**src/rtl/onehot_dec_pkg.sv**
```systemverilog
// Shared types, default widths and the one-hot decode helper for onehot_dec_seq.
package onehot_dec_pkg;

  localparam int SEL_W  = 3;
  localparam int OUT_W  = 8;
  localparam int HOLD_W = 4;

  typedef enum logic [1:0] {
    IDLE  = 2'd0,
    DRIVE = 2'd1,
    GAP   = 2'd2
  } state_t;

  function automatic logic [OUT_W-1:0] to_onehot(input logic [SEL_W-1:0] code);
    logic [OUT_W-1:0] v;
    v = '0;
    v[code] = 1'b1;
    return v;
  endfunction

endpackage

```
**src/rtl/onehot_dec_seq_hold_cnt.sv**
```systemverilog
// Loadable down-counter with zero flag; decrement saturates at zero.
module hold_cnt #(
  parameter int W = 4
) (
  input  logic         clk,
  input  logic         rst_n,
  input  logic         load,
  input  logic         dec,
  input  logic [W-1:0] load_val,
  output logic [W-1:0] cnt,
  output logic         zero
);

  always_ff @(posedge clk or negedge rst_n) begin
    if (!rst_n) begin
      cnt <= '0;
    end else if (load) begin
      cnt <= load_val;
    end else if (dec && (cnt != '0)) begin
      cnt <= cnt - 1'b1;
    end
  end

  assign zero = (cnt == '0);

endmodule

```
**src/rtl/onehot_dec_seq.sv**
```systemverilog
// Sequential 3:8 one-hot decoder: drives 1<<code for hold+1 cycles, then a one-cycle gap.
// Define ONEHOT_DEC_B2B_EN to accept the next code on the last drive cycle and skip the gap.
module onehot_dec_seq #(
  parameter int SEL_W  = onehot_dec_pkg::SEL_W,
  parameter int OUT_W  = onehot_dec_pkg::OUT_W,
  parameter int HOLD_W = onehot_dec_pkg::HOLD_W
) (
  input  logic              clk,
  input  logic              rst_n,
  input  logic              in_valid,
  output logic              in_ready,
  input  logic [SEL_W-1:0]  in_code,
  input  logic [HOLD_W-1:0] in_hold,
  output logic [OUT_W-1:0]  y,
  output logic              out_valid,
  output logic              done,
  output logic              busy
);

  import onehot_dec_pkg::*;

  state_t            state;
  logic [HOLD_W-1:0] cnt;
  logic              cnt_zero;
  logic              take;

`ifdef ONEHOT_DEC_B2B_EN
  assign in_ready = (state == IDLE) || ((state == DRIVE) && cnt_zero);
`else
  assign in_ready = (state == IDLE);
`endif

  assign take = in_valid && in_ready;

  hold_cnt #(.W(HOLD_W)) u_hold_cnt (
    .clk      (clk),
    .rst_n    (rst_n),
    .load     (take),
    .dec      (state == DRIVE),
    .load_val (in_hold),
    .cnt      (cnt),
    .zero     (cnt_zero)
  );

  // done is registered, so it is raised one edge early: when the counter is about to reach zero.
  always_ff @(posedge clk or negedge rst_n) begin
    if (!rst_n) begin
      state     <= IDLE;
      y         <= '0;
      out_valid <= 1'b0;
      done      <= 1'b0;
      busy      <= 1'b0;
    end else begin
      done <= 1'b0;
      case (state)
        IDLE: begin
          if (take) begin
            state     <= DRIVE;
            y         <= to_onehot(in_code);
            out_valid <= 1'b1;
            busy      <= 1'b1;
            done      <= (in_hold == '0);
          end
        end
        DRIVE: begin
          if (take) begin
            y         <= to_onehot(in_code);
            out_valid <= 1'b1;
            done      <= (in_hold == '0);
          end else if (cnt_zero) begin
            state     <= GAP;
            y         <= '0;
            out_valid <= 1'b0;
          end else begin
            done <= (cnt == HOLD_W'(1));
          end
        end
        GAP: begin
          state <= IDLE;
          busy  <= 1'b0;
        end
        default: begin
          state     <= IDLE;
          y         <= '0;
          out_valid <= 1'b0;
          busy      <= 1'b0;
        end
      endcase
    end
  end

endmodule
```
**config.mk**
```make
export PLATFORM = ihp-sg13g2
export DESIGN_NAME = onehot_dec_seq
export DESIGN_NICKNAME = d
export VERILOG_FILES = /design/src/rtl/onehot_dec_pkg.sv /design/src/rtl/onehot_dec_seq_hold_cnt.sv /design/src/rtl/onehot_dec_seq.sv
export SDC_FILE = /design/constraint.sdc
export NUM_CORES = 1
export LEC_CHECK = 0
export ABC_CLOCK_PERIOD_IN_PS = 1100
export BUFFER_PORTS_ARGS = -buffer_cell sg13g2_buf_2
export CAP_MARGIN = 20
export CORE_AREA = 20 20 83 86
export DETAILED_ROUTE_END_ITERATION = 7
export DIE_AREA = 0 0 103 106
export GPL_TIMING_DRIVEN = 0
export PLACE_DENSITY_LB_ADDON = 0.12
export SETUP_SLACK_MARGIN = 0.15
export SLEW_MARGIN = 20
export SYNTH_ARGS = -nofsm -noshare
export SYNTH_HDL_FRONTEND = slang
export SYNTH_SLANG_ARGS = --single-unit
```
**constraint.sdc**
```tcl
create_clock -name clk -period 1.1 [get_ports clk]
set_clock_uncertainty 0.05 [all_clocks]
set_input_delay 0.055 -clock clk [delete_from_list [all_inputs] [get_ports clk]]
set_output_delay 0.055 -clock clk [all_outputs]
set_load 0.03 [all_outputs]
```
# After elaboration in Yosys (flattened, before gate mapping)
# Cells that the tools add are included.
[word_totals] reg_bits=17 input_bits=10 out_inout_bits=12 word_cells=50
[op_classes] addsub=1 magnitude_cmp=2 eq_ne=7 mux=21 n_bitwise=2 reduce_logical=11
[ops] cell="$mux W8" count=3
[ops] cell="$pmux W8 S3" count=1
[ops] cell="$logic_not A4 Y1" count=2
[ops] cell="$mux W4" count=2
[ops] cell="$mux W1" count=7
[ops] cell="$mux W2" count=3
[ops] cell="$reduce_and A3 Y1" count=2
[ops] cell="$eq A4 B1 Y1 const B" count=1
[ops] cell="$lt A3 B4 Y1 const B" count=1
[ops] cell="$ne A2 B2 Y1 const B" count=2
[ops] cell="$pmux W1 S2" count=2
[ops] cell="$pmux W2 S2" count=1
[ops] cell="$reduce_bool A4 Y1" count=1
[ops] cell="$sub A4 B1 Y4 const B" count=1
[ops] cell="$demux W1 S3" count=1
[ops] cell="$ge A3 B1 Y1 const B" count=1
[ops] cell="$logic_and A1 B1 Y1" count=3
[ops] cell="$ne A3 B3 Y1 const B" count=1
[ops] cell="$pmux W1 S3" count=1
[ops] cell="$eq A2 B1 Y1 const B" count=1
[ops] cell="$eq A2 B2 Y1 const B" count=1
[ops] cell="$logic_not A2 Y1" count=1
[ops] cell="$ne A2 B1 Y1 const B" count=1
[ops] cell="$not A1 Y1" count=2
[ops] cell="2 further kinds" count=2

# Depth between registers and ports, before layout
# Gate-level depths: netlist of run 1.
[depth] ltp_word=6 ltp_mapped=5 mapped_depth_nobuf=4

# Modules after synthesis
# Synthesis of run 1 repeated with hierarchy kept, for this count alone.
[unflattened] hier_cells=89 hier_area_um2=1487.7
[by_module_without_submodules] mod="onehot_dec_seq" n_inst=1 cells_per_inst=65 area_each_um2=1085.0 seq_area_each_um2=636.9
[by_module_without_submodules] mod="hold_cnt" n_inst=1 cells_per_inst=24 area_each_um2=402.8 seq_area_each_um2=196.0

# Least setup slack after synthesis of run 1
# OpenSTA, ideal clock, no wires.
[synth_path] path_kind="register -> register" startpoint="register state[1]" endpoint="register u_hold_cnt.cnt[2]" setup_ns=0.122 arrival_time_ns=0.698 required_ns=0.928 setup_slack_ns=0.231 path_stages_with_launch=5 path_buffers=0 synth_period_minus_slack_ns=0.869 cell_sequence="dfrbpq_1 -> nand2b_2 -> or3_1 -> mux2_1 -> mux2_1"
[synth_between] elab_chain_cells=3 elab_cells_between_ends=6 classes_between="1 x eq/ne; 1 x mux; 4 x reduce/logical"
[synth_rtl] item="start: declaration" line="onehot_dec_seq.sv:22" source="state_t state;"
[synth_rtl] item="start signal: assignment" line="onehot_dec_seq.sv:48" source="state <= IDLE;"
[synth_rtl] item="start signal: assignment" line="onehot_dec_seq.sv:58" source="state <= DRIVE;"
[synth_rtl] item="start signal: assignment" line="onehot_dec_seq.sv:71" source="state <= GAP;"
[synth_rtl] item="$eq A2 B1 Y1 or $logic_not A2 Y1 (tied branches)" line="onehot_dec_seq.sv:39, onehot_dec_seq.sv:30"
[synth_rtl] item="$logic_and A1 B1 Y1 (on tied branches)" line="onehot_dec_seq_hold_cnt.sv:19, onehot_dec_seq.sv:33"
[synth_rtl] item="$reduce_bool A2 Y1 (no source line) or $mux W4 (tied branches)"
[synth_rtl] item="end signal: assignment" line="onehot_dec_seq_hold_cnt.sv:18" source="cnt <= load_val;"
[synth_rtl] item="end signal: assignment" line="onehot_dec_seq_hold_cnt.sv:20" source="cnt <= cnt - 1'b1;"
[synth_rtl] item="end: declaration" line="onehot_dec_seq_hold_cnt.sv:10" source="output logic [W-1:0] cnt,"
# Several ways; a longest one is shown, not always the timed one.
# A chain may end at the register's enable or synchronous reset.

# Final worst setup path of run 1
# Same ends and word-level chain as after synthesis.

==> metrics.md, run 1 <==
| Metric | Value |
|---|---|
| Drt first pass iters | 4 |
| Worst EP required | 1130 ps |
| GRT Overall Usage | 0.04229 |
| Worst-case clock buffer depth | 2 |
| Pin count of the biggest net entering global routing | 9 |
| Initial DRC count | 65 |
| FMAX | 1065 MHz |
| Routed WL per cell | 23.84 um |
| Vias | 758 |
| Initial antenna violation count | 0 |
| Status | finished, final reports clean |
| Hold Path Class | in2reg |
| Total global routing overflow | 0 |
| Crit path kind | reg2reg |
| Final ANT Viol Nets | 0 |
| CTS buffer count | 5 |
| First-pass GRT wire length | 4.730 mm |
| LEAKAGE | 118.5 nW |
| Worst Reg2Reg Path Length in Cells | 4 |
| Ys Warns | 1 |
| Final Hold Vio Count | 0 |
| Final core occ | 0.5212 |
| Area delta synth->final | 34.83% |
| Critical Path Start Type | flop |
| VDD IR max | 8.339 mV |
| Count of final setup violators | 0 |
| Clock root cell | buf_2 |
| Post-synthesis instance area | 1459 um2 |
| Clk sinks | 17 |
| Worst Path Arrival | 970 ps |
| RSZ-0062 raised after global routing | true |
| Hold Crit Depth | 3 |
| Fill cell count | 244 |
| Die span in x | 103 um |
| Die area | 10920 um2 |
| Crit. End Element | flop |
| Post-synth cell types | 21 |
| Max-fanout violation count | 0 |
| Pins Over Slew Limit | 0 |
| Yosys top cell by area | dfrbpq_1 |
| Chip height | 106 um |
| Core area | 3774 um2 |
| Post-route design area | 1967 um2 |
| Pwr/cell area | 1262 nW/um2 |
| Post-Synthesis Cells | 81 |
| Seq/Total Area, Yosys | 0.5709 |
| Synth top area share | 0.5709 |
| Max FO, Critical Path | 5 |
| Synth area leaders | dfrbpq_1 57%, o21ai_1 8.1%, nand3_1 6.2% |
| Post-Route WL | 3.194 mm |
| GP Congestion | 0.5029 |
| Layout Nets | 143 |
| Post-layout min period | 939.3 ps |
| Post-Place Cells | 107 |
| Syn_nets | 91 |
| PortBufs | 21 |
| Slew margin rel. | 0.9032 |
| # Taps | 0 |
| Initial Util | 0.3865 |
| Vias/cell | 5.657 |
| Clock Latency Late Sink | 190 ps |
| Drt drc | 0 |
| Worst slew pin tran | 242.6 ps |
| Ratio of cells with drive above 1 in the final layout | 0.3134 |
| I/O pin count | 22 |
| Seq cells post-synth | 17 |
| Rows | 16 |
| CTS tree | built |
| Vias in the first global route | 751 |
| Post-route setup TNS | 0 ps |
| HPWL after detailed placement | 2.210 mm |
| MaxCap Viol Count | 0 |
| Avg Inst Size Synth | 18.01 um2 |
| H-tree depth | 2 |
| Layout Cells excl Fill | 134 |
| Post-DP Area | 1686 um2 |
| Final period util | 0.8539 |
| CTS clk-pin slew, worst paths | 60 ps |
| ANT cells | 0 |
-- worst max-delay path: stages, from the launching register on --
cell,delay [ps]
dfrbpq_2,210
nand2b_2,120
or3_1,190
mux2_1,140
mux2_1,110
-- cell usage in the layout (no fill, tap or decap), drive strengths merged --
cell type    instances
nand3b               3
or3                  1
buf                 49
a21o                 3
nor2                 3
dfrbpq              17
mux2                 2
nor2b                4
inv                  5
nor4                 2
o21ai               13
nand2b               3
nor3                 2
or4                  1
nand2                8
nand3               10
and2                 1
a21oi                3
dlygate4sd3          4
-- worst paths after layout --
kind / startpoint / endpoint / slack (ps)
min in group asynchronous: rst_n / y[6] / 250
max in group asynchronous: rst_n / busy / 460
min: in_code[2] / y[6] / 20
min reg2reg: y[0] / y[0] / 250
max: state[1] / u_hold_cnt.cnt[2] / 160
max reg2reg: state[1] / u_hold_cnt.cnt[2] / 160
-- repair_timing --
action                     4_1_cts  5_1_grt
resized for setup                9        5
setup endpoints to repair       13       12
hold buffers                     3        1
hold endpoints to repair         4        1
setup buffers                    1       14
pin swaps                        2       10
-- final cells by class --
| cell class | instances | area [um2] | area share |
|---|---|---|---|
| inverters | 2 | 10.89 | 0.005535 |
| clock inverters | 3 | 16.33 | 0.008303 |
| repair buffers | 45 | 431.8 | 0.2196 |
| clock buffers | 5 | 45.36 | 0.02306 |
| plain buffers | 3 | 27.22 | 0.01384 |
| flip-flops and latches | 17 | 843.7 | 0.4290 |
| multi-input cells | 59 | 591.5 | 0.3007 |
-- synth_stat cells, drive strengths merged --
cell    count
dfrbpq     17
buf         3
or4         1
a21o        3
inv         2
a21oi       3
nor4        2
or3         1
nand3b      3
nor2b       4
nand3      10
nor2        3
nand2b      3
nor3        2
and2        1
mux2        2
o21ai      13
nand2       8
-- flip-flops by register name (all words and copies together) (netlist names) --
register,count
state,2
done,1
out_valid,1
u_hold_cnt.cnt,4
y,8
busy,1
-- logic make-up (layout without fill, tap and decap cells) --
family          count (synthesis)  count (layout)  share of synthesized area
compound gates                 19              19                     0.1256
buf+inv                         5              58                    0.02612
flops                          17              17                     0.5709
mux                             2               2                    0.02488
simple gates                   38              38                     0.2525
-- metal layers --
| metal | GRT usage | vias up | wire length (um) |
|---|---|---|---|
| Metal5 | 0 | - | 0 |
| Metal4 | 0 | 0 | 92 |
| Metal2 | 0.1182 | 344 | 1828 |
| Metal1 | - | 402 | - |
| Metal3 | 0.05991 | 12 | 1273 |
-- power breakdown --
part	internal, mW	switching [mW]
registers	1.17	0.120
clock network	0.0985	0.148
logic	0.449	0.492
total	1.72	0.760
-- metrics by stage --
step	setup WS, ps	power [mW]	hold WS, ps
after floorplan	230.6	1.782	100.6
after global placement	150.9	2.012	178.7
after detailed placement	4.863	2.047	191.5
after CTS	150.8	2.330	10.67
after global routing	122.2	2.625	6.496
final	160.7	2.481	23.76
Power figures use the tool's default switching activity.
==> inputs of run 2 (changes only) <==
CELL_PAD_IN_SITES_DETAIL_PLACEMENT = 1   (was not set)
CELL_PAD_IN_SITES_GLOBAL_PLACEMENT = 1   (was not set)
==> metrics.md, run 2 (same netlist as run 1, synthesis figures left out) <==
| Metric | Value |
|---|---|
| Metal2 wire length | 2.159 mm (was 1.828 mm) |
| Worst EP required | 1110 ps (was 1130 ps) |
| CTS clk-pin slew, worst paths | 50 ps (was 60 ps) |
| First-pass GRT wire length | 4.982 mm (was 4.730 mm) |
| Worst-case clock buffer depth | 2 (unchanged) |
| Vias in the first global route | 780 (was 751) |
| Worst slack at placement | -18.16 ps (was 4.863 ps) |
| Max-fanout violation count | 0 (unchanged) |
| Post-Route WL | 3.548 mm (was 3.194 mm) |
| Worst Path Arrival | 950 ps (was 970 ps) |
| Routed WL per cell | 25.53 um (was 23.84 um) |
| Status | finished, final reports clean (unchanged) |
| Clk sinks | 17 (unchanged) |
| Slew margin rel. | 0.9041 (was 0.9032) |
| Clock Latency Late Sink | 190 ps (about the same) |
| Final Hold Vio Count | 0 (unchanged) |
| PortBufs | 21 (unchanged) |
| Largest regs | y x8, u_hold_cnt.cnt x4, state x2 (unchanged) |
| Post-layout min period | 937.9 ps (was 939.3 ps) |
| FMAX | 1066 MHz (was 1065 MHz) |
| Critical Path Start Type | flop (unchanged) |
| Crit-path leading delay family | buffers and inverters (was simple AND/OR/NAND/NOR gates) |
| LEAKAGE | 107.5 nW (was 118.5 nW) |
| CP peak stage delay | 220 ps (was 210 ps) |
| GP Congestion | 0.4876 (was 0.5029) |
| Worst slew pin tran | 240.4 ps (was 242.6 ps) |
| Most common cell after layout, fill and taps aside | buf_2 (unchanged) |
| Vias | 781 (was 758) |
| Final ANT Viol Nets | 0 (unchanged) |
| MaxCap Viol Count | 0 (unchanged) |
| Pins Over Slew Limit | 0 (unchanged) |
| Crit. End Element | flop (unchanged) |
| Initial Util | 0.3865 (unchanged) |
| Drt first pass iters | 4 (unchanged) |
| Total power after layout | 2.550 mW (was 2.481 mW) |
| Most used cell, CP | buf_1 (was mux2_1) |
| Total global routing overflow | 0 (unchanged) |
| Die span in x | 103 um (unchanged) |
| Crit path kind | reg2reg (unchanged) |
| Vias/cell | 5.619 (was 5.657) |
| Final period util | 0.8527 (was 0.8539) |
| VDD IR max | 11.96 mV (was 8.339 mV) |
| Largest Register | y (unchanged) |
| Crit-path slowest cell | dfrbpq_2 (unchanged) |
| RSZ-0062 raised after global routing | true (unchanged) |
| CP bufs+invs | 4 (was 0) |
| Metal4 wire length | 46 um (was 92 um) |
| Reg area | 843.7 um2 (unchanged) |
| GRT Overall Usage | 0.04354 (was 0.04229) |
| Drt drc | 0 (unchanged) |
| Max Used Layer | Metal4 (unchanged) |
| Count of final setup violators | 0 (unchanged) |
| Ratio of cells with drive above 1 in the final layout | 0.3165 (was 0.3134) |
| Max FFs per register | 8 (unchanged) |
| Rows | 16 (unchanged) |
| CTS tree | built (unchanged) |
| Footprint of the multi-input gates | 591.5 um2 (unchanged) |
| Chip height | 106 um (unchanged) |
| Pwr/cell area | 1265 nW/um2 (was 1262 nW/um2) |
| H-tree depth | 2 (unchanged) |
| Initial antenna violation count | 0 (unchanged) |
| Pin count of the biggest net entering global routing | 9 (unchanged) |
| Metal3 wire len | 1.342 mm (was 1.273 mm) |
| HPWL after detailed placement | 2.376 mm (was 2.210 mm) |
| Core area | 3774 um2 (unchanged) |
| # Taps | 0 (unchanged) |
| Setup ws final | 162.1 ps (was 160.7 ps) |
| CP Cell Sequence | nor2b_2 -> buf_1 -> buf_1 -> buf_1 -> buf_1 -> a21oi_1 -> o21ai_1 (was nand2b_2 -> or3_1 -> mux2_1 -> mux2_1) |
| Fill cell count | 264 (was 244) |
| CTS buffer count | 5 (unchanged) |
| Max FO, Critical Path | 5 (unchanged) |
| Area delta synth->final | 38.18% (was 34.83%) |
| I/O pin count | 22 (unchanged) |
| ANT cells | 0 (unchanged) |
| Commonest non-fill, non-tap cells in the layout | 30 x buf_2, 21 x buf_1, 13 x o21ai_1 (was 29 x buf_2, 17 x buf_1, 13 x o21ai_1) |
| Clock root cell | buf_2 (unchanged) |
| Layout Nets | 148 (was 143) |
| Initial DRC count | 64 (was 65) |
| Hold Path Class | in2reg (unchanged) |
| Die area | 10920 um2 (unchanged) |
-- run 2: cell types whose count changed in the layout (fill, tap and decap cells not counted) --
cell   before  now
buf_4       2    1
inv_1       5    4
inv_2       0    1
buf_8       1    2
buf_2      29   30
buf_1      17   21
-- run 2: stage by stage --
step	area, um2	std cells	hold slack, ps	utilization	setup TNS, ps
floorplan	1459	81	100.6	-	0
global placement	1649	102	177.9	0.4370	0
detailed placement	1686	107	187.3	0.4466	-20.39
CTS	1825	119	8.526	0.4837	0
global route	2016	139	11.66	0.5341	0
finish	2016	139	19.67	0.5341	0
-- run 2: worst paths after layout --
path / startpoint / endpoint / slack [ps] / cells after the start
worst max-delay path: state[0] / u_hold_cnt.cnt[0] / 160 / 7
worst min-delay path: in_code[2] / y[6] / 20 / 3
worst max register to register: state[0] / u_hold_cnt.cnt[0] / 160 / 7
worst min register to register: y[6] / y[6] / 240 / 2
max in group asynchronous: rst_n / u_hold_cnt.cnt[0] / 340 / 3
min in group asynchronous: rst_n / y[1] / 350 / 2
-- run 2: layout make-up --
class / count / share of cell area
sequential: 17 / 0.4185
multi-input combinational: 59 / 0.2934
timing repair buffer: 50 / 0.2376
clock buffer: 5 / 0.02250
buffer: 3 / 0.01350
clock inverter: 3 / 0.008101
inverter: 2 / 0.006301
-- run 2: where the power goes --
group          switching (mW)  internal (mW)
Combinational           0.537          0.481
Clock                   0.142         0.0984
Sequential              0.117           1.17
-- run 2: repair_timing --
item / in CTS / in global routing
setup endpoints to repair: 13 / 12
hold endpoints to repair: 2 / 2
setup buffers: 2 / 18
hold buffers: 2 / 2
gates resized for setup: 12 / 5
pin swaps: 2 / 8
-- run 2: worst reg2reg max path: cells and delay by family (launching register included) --
family / cells / stage delay (ps)
flip-flops: 1 / 220
AO/OA/AOI/OAI: 2 / 160
AND/OR/NAND/NOR: 1 / 90
buffers and inverters: 4 / 280
-- run 2: routing by layer --
| metal | track usage | up-vias |
|---|---|---|
| Metal1 | - | 412 |
| Metal2 | 0.1182 | 355 |
| Metal3 | 0.06419 | 14 |
| Metal4 | 0 | 0 |
| Metal5 | 0 | - |
==> inputs of run 3 (changes only) <==
RECOVER_POWER = 100   (was not set)
==> metrics.md, run 3 (same netlist as run 1, synthesis figures left out) <==
| Metric | Value |
|---|---|
| GRT Overall Usage | 0.04354 (unchanged) |
| Pin count of the biggest net entering global routing | 9 (unchanged) |
| Count of final setup violators | 0 (unchanged) |
| Final ANT Viol Nets | 0 (unchanged) |
| Vias in the first global route | 780 (unchanged) |
| Crit. End Element | flop (unchanged) |
| CTS buffer count | 5 (unchanged) |
| MaxCap Viol Count | 0 (unchanged) |
| Largest Register | y (unchanged) |
| Core area | 3774 um2 (unchanged) |
| Layout Nets | 148 (unchanged) |
| Commonest non-fill, non-tap cells in the layout | 35 x buf_1, 16 x buf_2, 13 x o21ai_1, 13 x dfrbpq_1, 10 x nand3_1 (was 30 x buf_2, 21 x buf_1, 13 x o21ai_1) |
| Metal3 wire len | 1.350 mm (was 1.342 mm) |
| Post-Route WL | 3.553 mm (was 3.548 mm) |
| Most common cell after layout, fill and taps aside | buf_1 (was buf_2) |
| Hold Path Class | in2reg (unchanged) |
| H-tree depth | 2 (unchanged) |
| First-pass GRT wire length | 4.982 mm (unchanged) |
| Total power after layout | 2.504 mW (was 2.550 mW) |
| LEAKAGE | 107.8 nW (was 107.5 nW) |
| # Taps | 0 (unchanged) |
| Worst EP required | 1110 ps (about the same) |
| RSZ-0062 raised after global routing | true (unchanged) |
| Largest regs | y x8, u_hold_cnt.cnt x4, state x2 (unchanged) |
| CP peak stage delay | 240 ps (was 220 ps) |
| Post-route setup TNS | 0 ps (unchanged) |
| Chip height | 106 um (unchanged) |
| ANT cells | 0 (unchanged) |
| Reg power frac | 0.513 (was 0.506) |
| P_sw | 0.7928 mW (was 0.7960 mW) |
| VDD IR max | 11.88 mV (was 11.96 mV) |
| HPWL after detailed placement | 2.376 mm (unchanged) |
| Worst slew pin tran | 238.1 ps (was 240.4 ps) |
| Crit-path leading delay family | buffers and inverters (unchanged) |
| CP bufs+invs | 4 (unchanged) |
| Crit path kind | reg2reg (unchanged) |
| Vias | 780 (was 781) |
| Die span in x | 103 um (unchanged) |
| Post-DP Area | 1686 um2 (unchanged) |
| Status | finished, final reports clean (unchanged) |
| Drt first pass iters | 4 (unchanged) |
| Initial antenna violation count | 0 (unchanged) |
| Pint | 1.711 mW (was 1.753 mW) |
| Rows | 16 (unchanged) |
| Crit-path slowest cell | dfrbpq_1 (was dfrbpq_2) |
| Slew margin rel. | 0.9051 (was 0.9041) |
| Fill cell count | 269 (was 264) |
| Vias/cell | 5.612 (was 5.619) |
| Clock Latency Late Sink | 190 ps (about the same) |
| Die area | 10920 um2 (unchanged) |
| Ratio of cells with drive above 1 in the final layout | 0.2014 (was 0.3165) |
| Max FFs per register | 8 (unchanged) |
| Worst Path Arrival | 990 ps (was 950 ps) |
| Metal2 wire length | 2.151 mm (was 2.159 mm) |
| Initial Util | 0.3865 (unchanged) |
| Most used cell, CP | buf_1 (unchanged) |
| GP Congestion | 0.4876 (unchanged) |
| Initial DRC count | 63 (was 64) |
| PortBufs | 21 (unchanged) |
| Drt drc | 0 (unchanged) |
| I/O pin count | 22 (unchanged) |
| Final Hold Vio Count | 0 (unchanged) |
| Sw Ratio | 0.3166 (was 0.3122) |
| Worst-case clock buffer depth | 2 (unchanged) |
| Clk sinks | 17 (unchanged) |
| Post-route design area | 1987 um2 (was 2016 um2) |
| CTS tree | built (unchanged) |
| Final core occ | 0.5264 (was 0.5341) |
| Final period util | 0.8846 (was 0.8527) |
| Clock root cell | buf_2 (unchanged) |
| Routed WL per cell | 25.56 um (was 25.53 um) |
| Total global routing overflow | 0 (unchanged) |
| Max FO, Critical Path | 5 (unchanged) |
| Area delta synth->final | 36.19% (was 38.18%) |
| CP Cell Sequence | nor2b_2 -> buf_1 -> buf_1 -> buf_1 -> buf_1 -> a21oi_1 -> o21ai_1 (unchanged) |
| Pins Over Slew Limit | 0 (unchanged) |
| Metal4 wire length | 51 um (was 46 um) |
| Clk network pwr share | 0.096 (was 0.094) |
| Comb power frac | 0.391 (was 0.399) |
| Post-layout min period | 973.1 ps (was 937.9 ps) |
| CTS clk-pin slew, worst paths | 50 ps (about the same) |
| FMAX | 1028 MHz (was 1066 MHz) |
| Pwr/cell area | 1260 nW/um2 (was 1265 nW/um2) |
| Max-fanout violation count | 0 (unchanged) |
| WHS | 18.90 ps (was 19.67 ps) |
| Critical Path Start Type | flop (unchanged) |
run 3: cell count changes in the layout (fill, tap and decap cells not counted):
cell      change
buf_1        +14
dfrbpq_1      +2
dfrbpq_2      -2
buf_2        -14
run 3: final cells by class:
| class | instances | area (um2) | area share |
|---|---|---|---|
| multi-input combinational | 59 | 591.5 | 0.2977 |
| inverter | 2 | 12.70 | 0.006393 |
| timing repair buffer | 50 | 455.4 | 0.2292 |
| sequential | 17 | 840.1 | 0.4228 |
| buffer | 3 | 25.40 | 0.01279 |
| clock buffer | 5 | 45.36 | 0.02283 |
| clock inverter | 3 | 16.33 | 0.008219 |
run 3: metal layers:
layer   vias to the layer above  part of all wire  global-route usage
Metal1                      411                 -                   -
Metal2                      357              0.61              0.1182
Metal3                       12              0.38             0.06419
Metal4                        0             0.014                   0
Metal5                        -                 0                   0
run 3: metrics by stage:
stage | cells | setup slack [ps]
detailed placement | 107 | -18.16
finish | 139 | 126.9
global route | 139 | 45.95
CTS | 119 | 155.7
global placement | 102 | 137.2
floorplan | 81 | 230.6
run 3: final timing paths:
check | start | to | slack [ps] | depth (start not counted)
min in group asynchronous | rst_n | y[1] | 380 | 2
worst max register to register | state[0] | u_hold_cnt.cnt[0] | 130 | 7
max in group asynchronous | rst_n | state[0] | 310 | 3
worst min-delay path | in_code[2] | y[6] | 20 | 3
worst min register to register | y[6] | y[6] | 240 | 2
worst max-delay path | state[0] | u_hold_cnt.cnt[0] | 130 | 7
run 3: what timing repair did:
item / CTS / global route
gates resized for setup: 12 / 5
endpoints found under the hold margin: 2 / 2
setup endpoints to repair: 13 / 12
pin swaps: 2 / 8
hold buffers: 2 / 2
setup buffers: 2 / 18
run 3: tightest hold or removal path: cells and delay by family:
kind	cells	cell delay, ps
buffers and inverters	1	80
AOI/OAI and AO/OA	1	50
and+or+nand+nor	1	50
run 3: power by group through the flow:
| stage | clock network [mW] | registers [mW] | logic [mW] |
|---|---|---|---|
| 2_1_floorplan | 0 | 1.39 | 0.397 |
| 3_3_place_gp | 0 | 1.29 | 0.726 |
| 3_5_place_dp | 0 | 1.30 | 0.763 |
| 4_1_cts | 0.247 | 1.31 | 0.812 |
| 5_1_grt | 0.274 | 1.30 | 1.07 |
| 6_report | 0.241 | 1.28 | 0.979 |
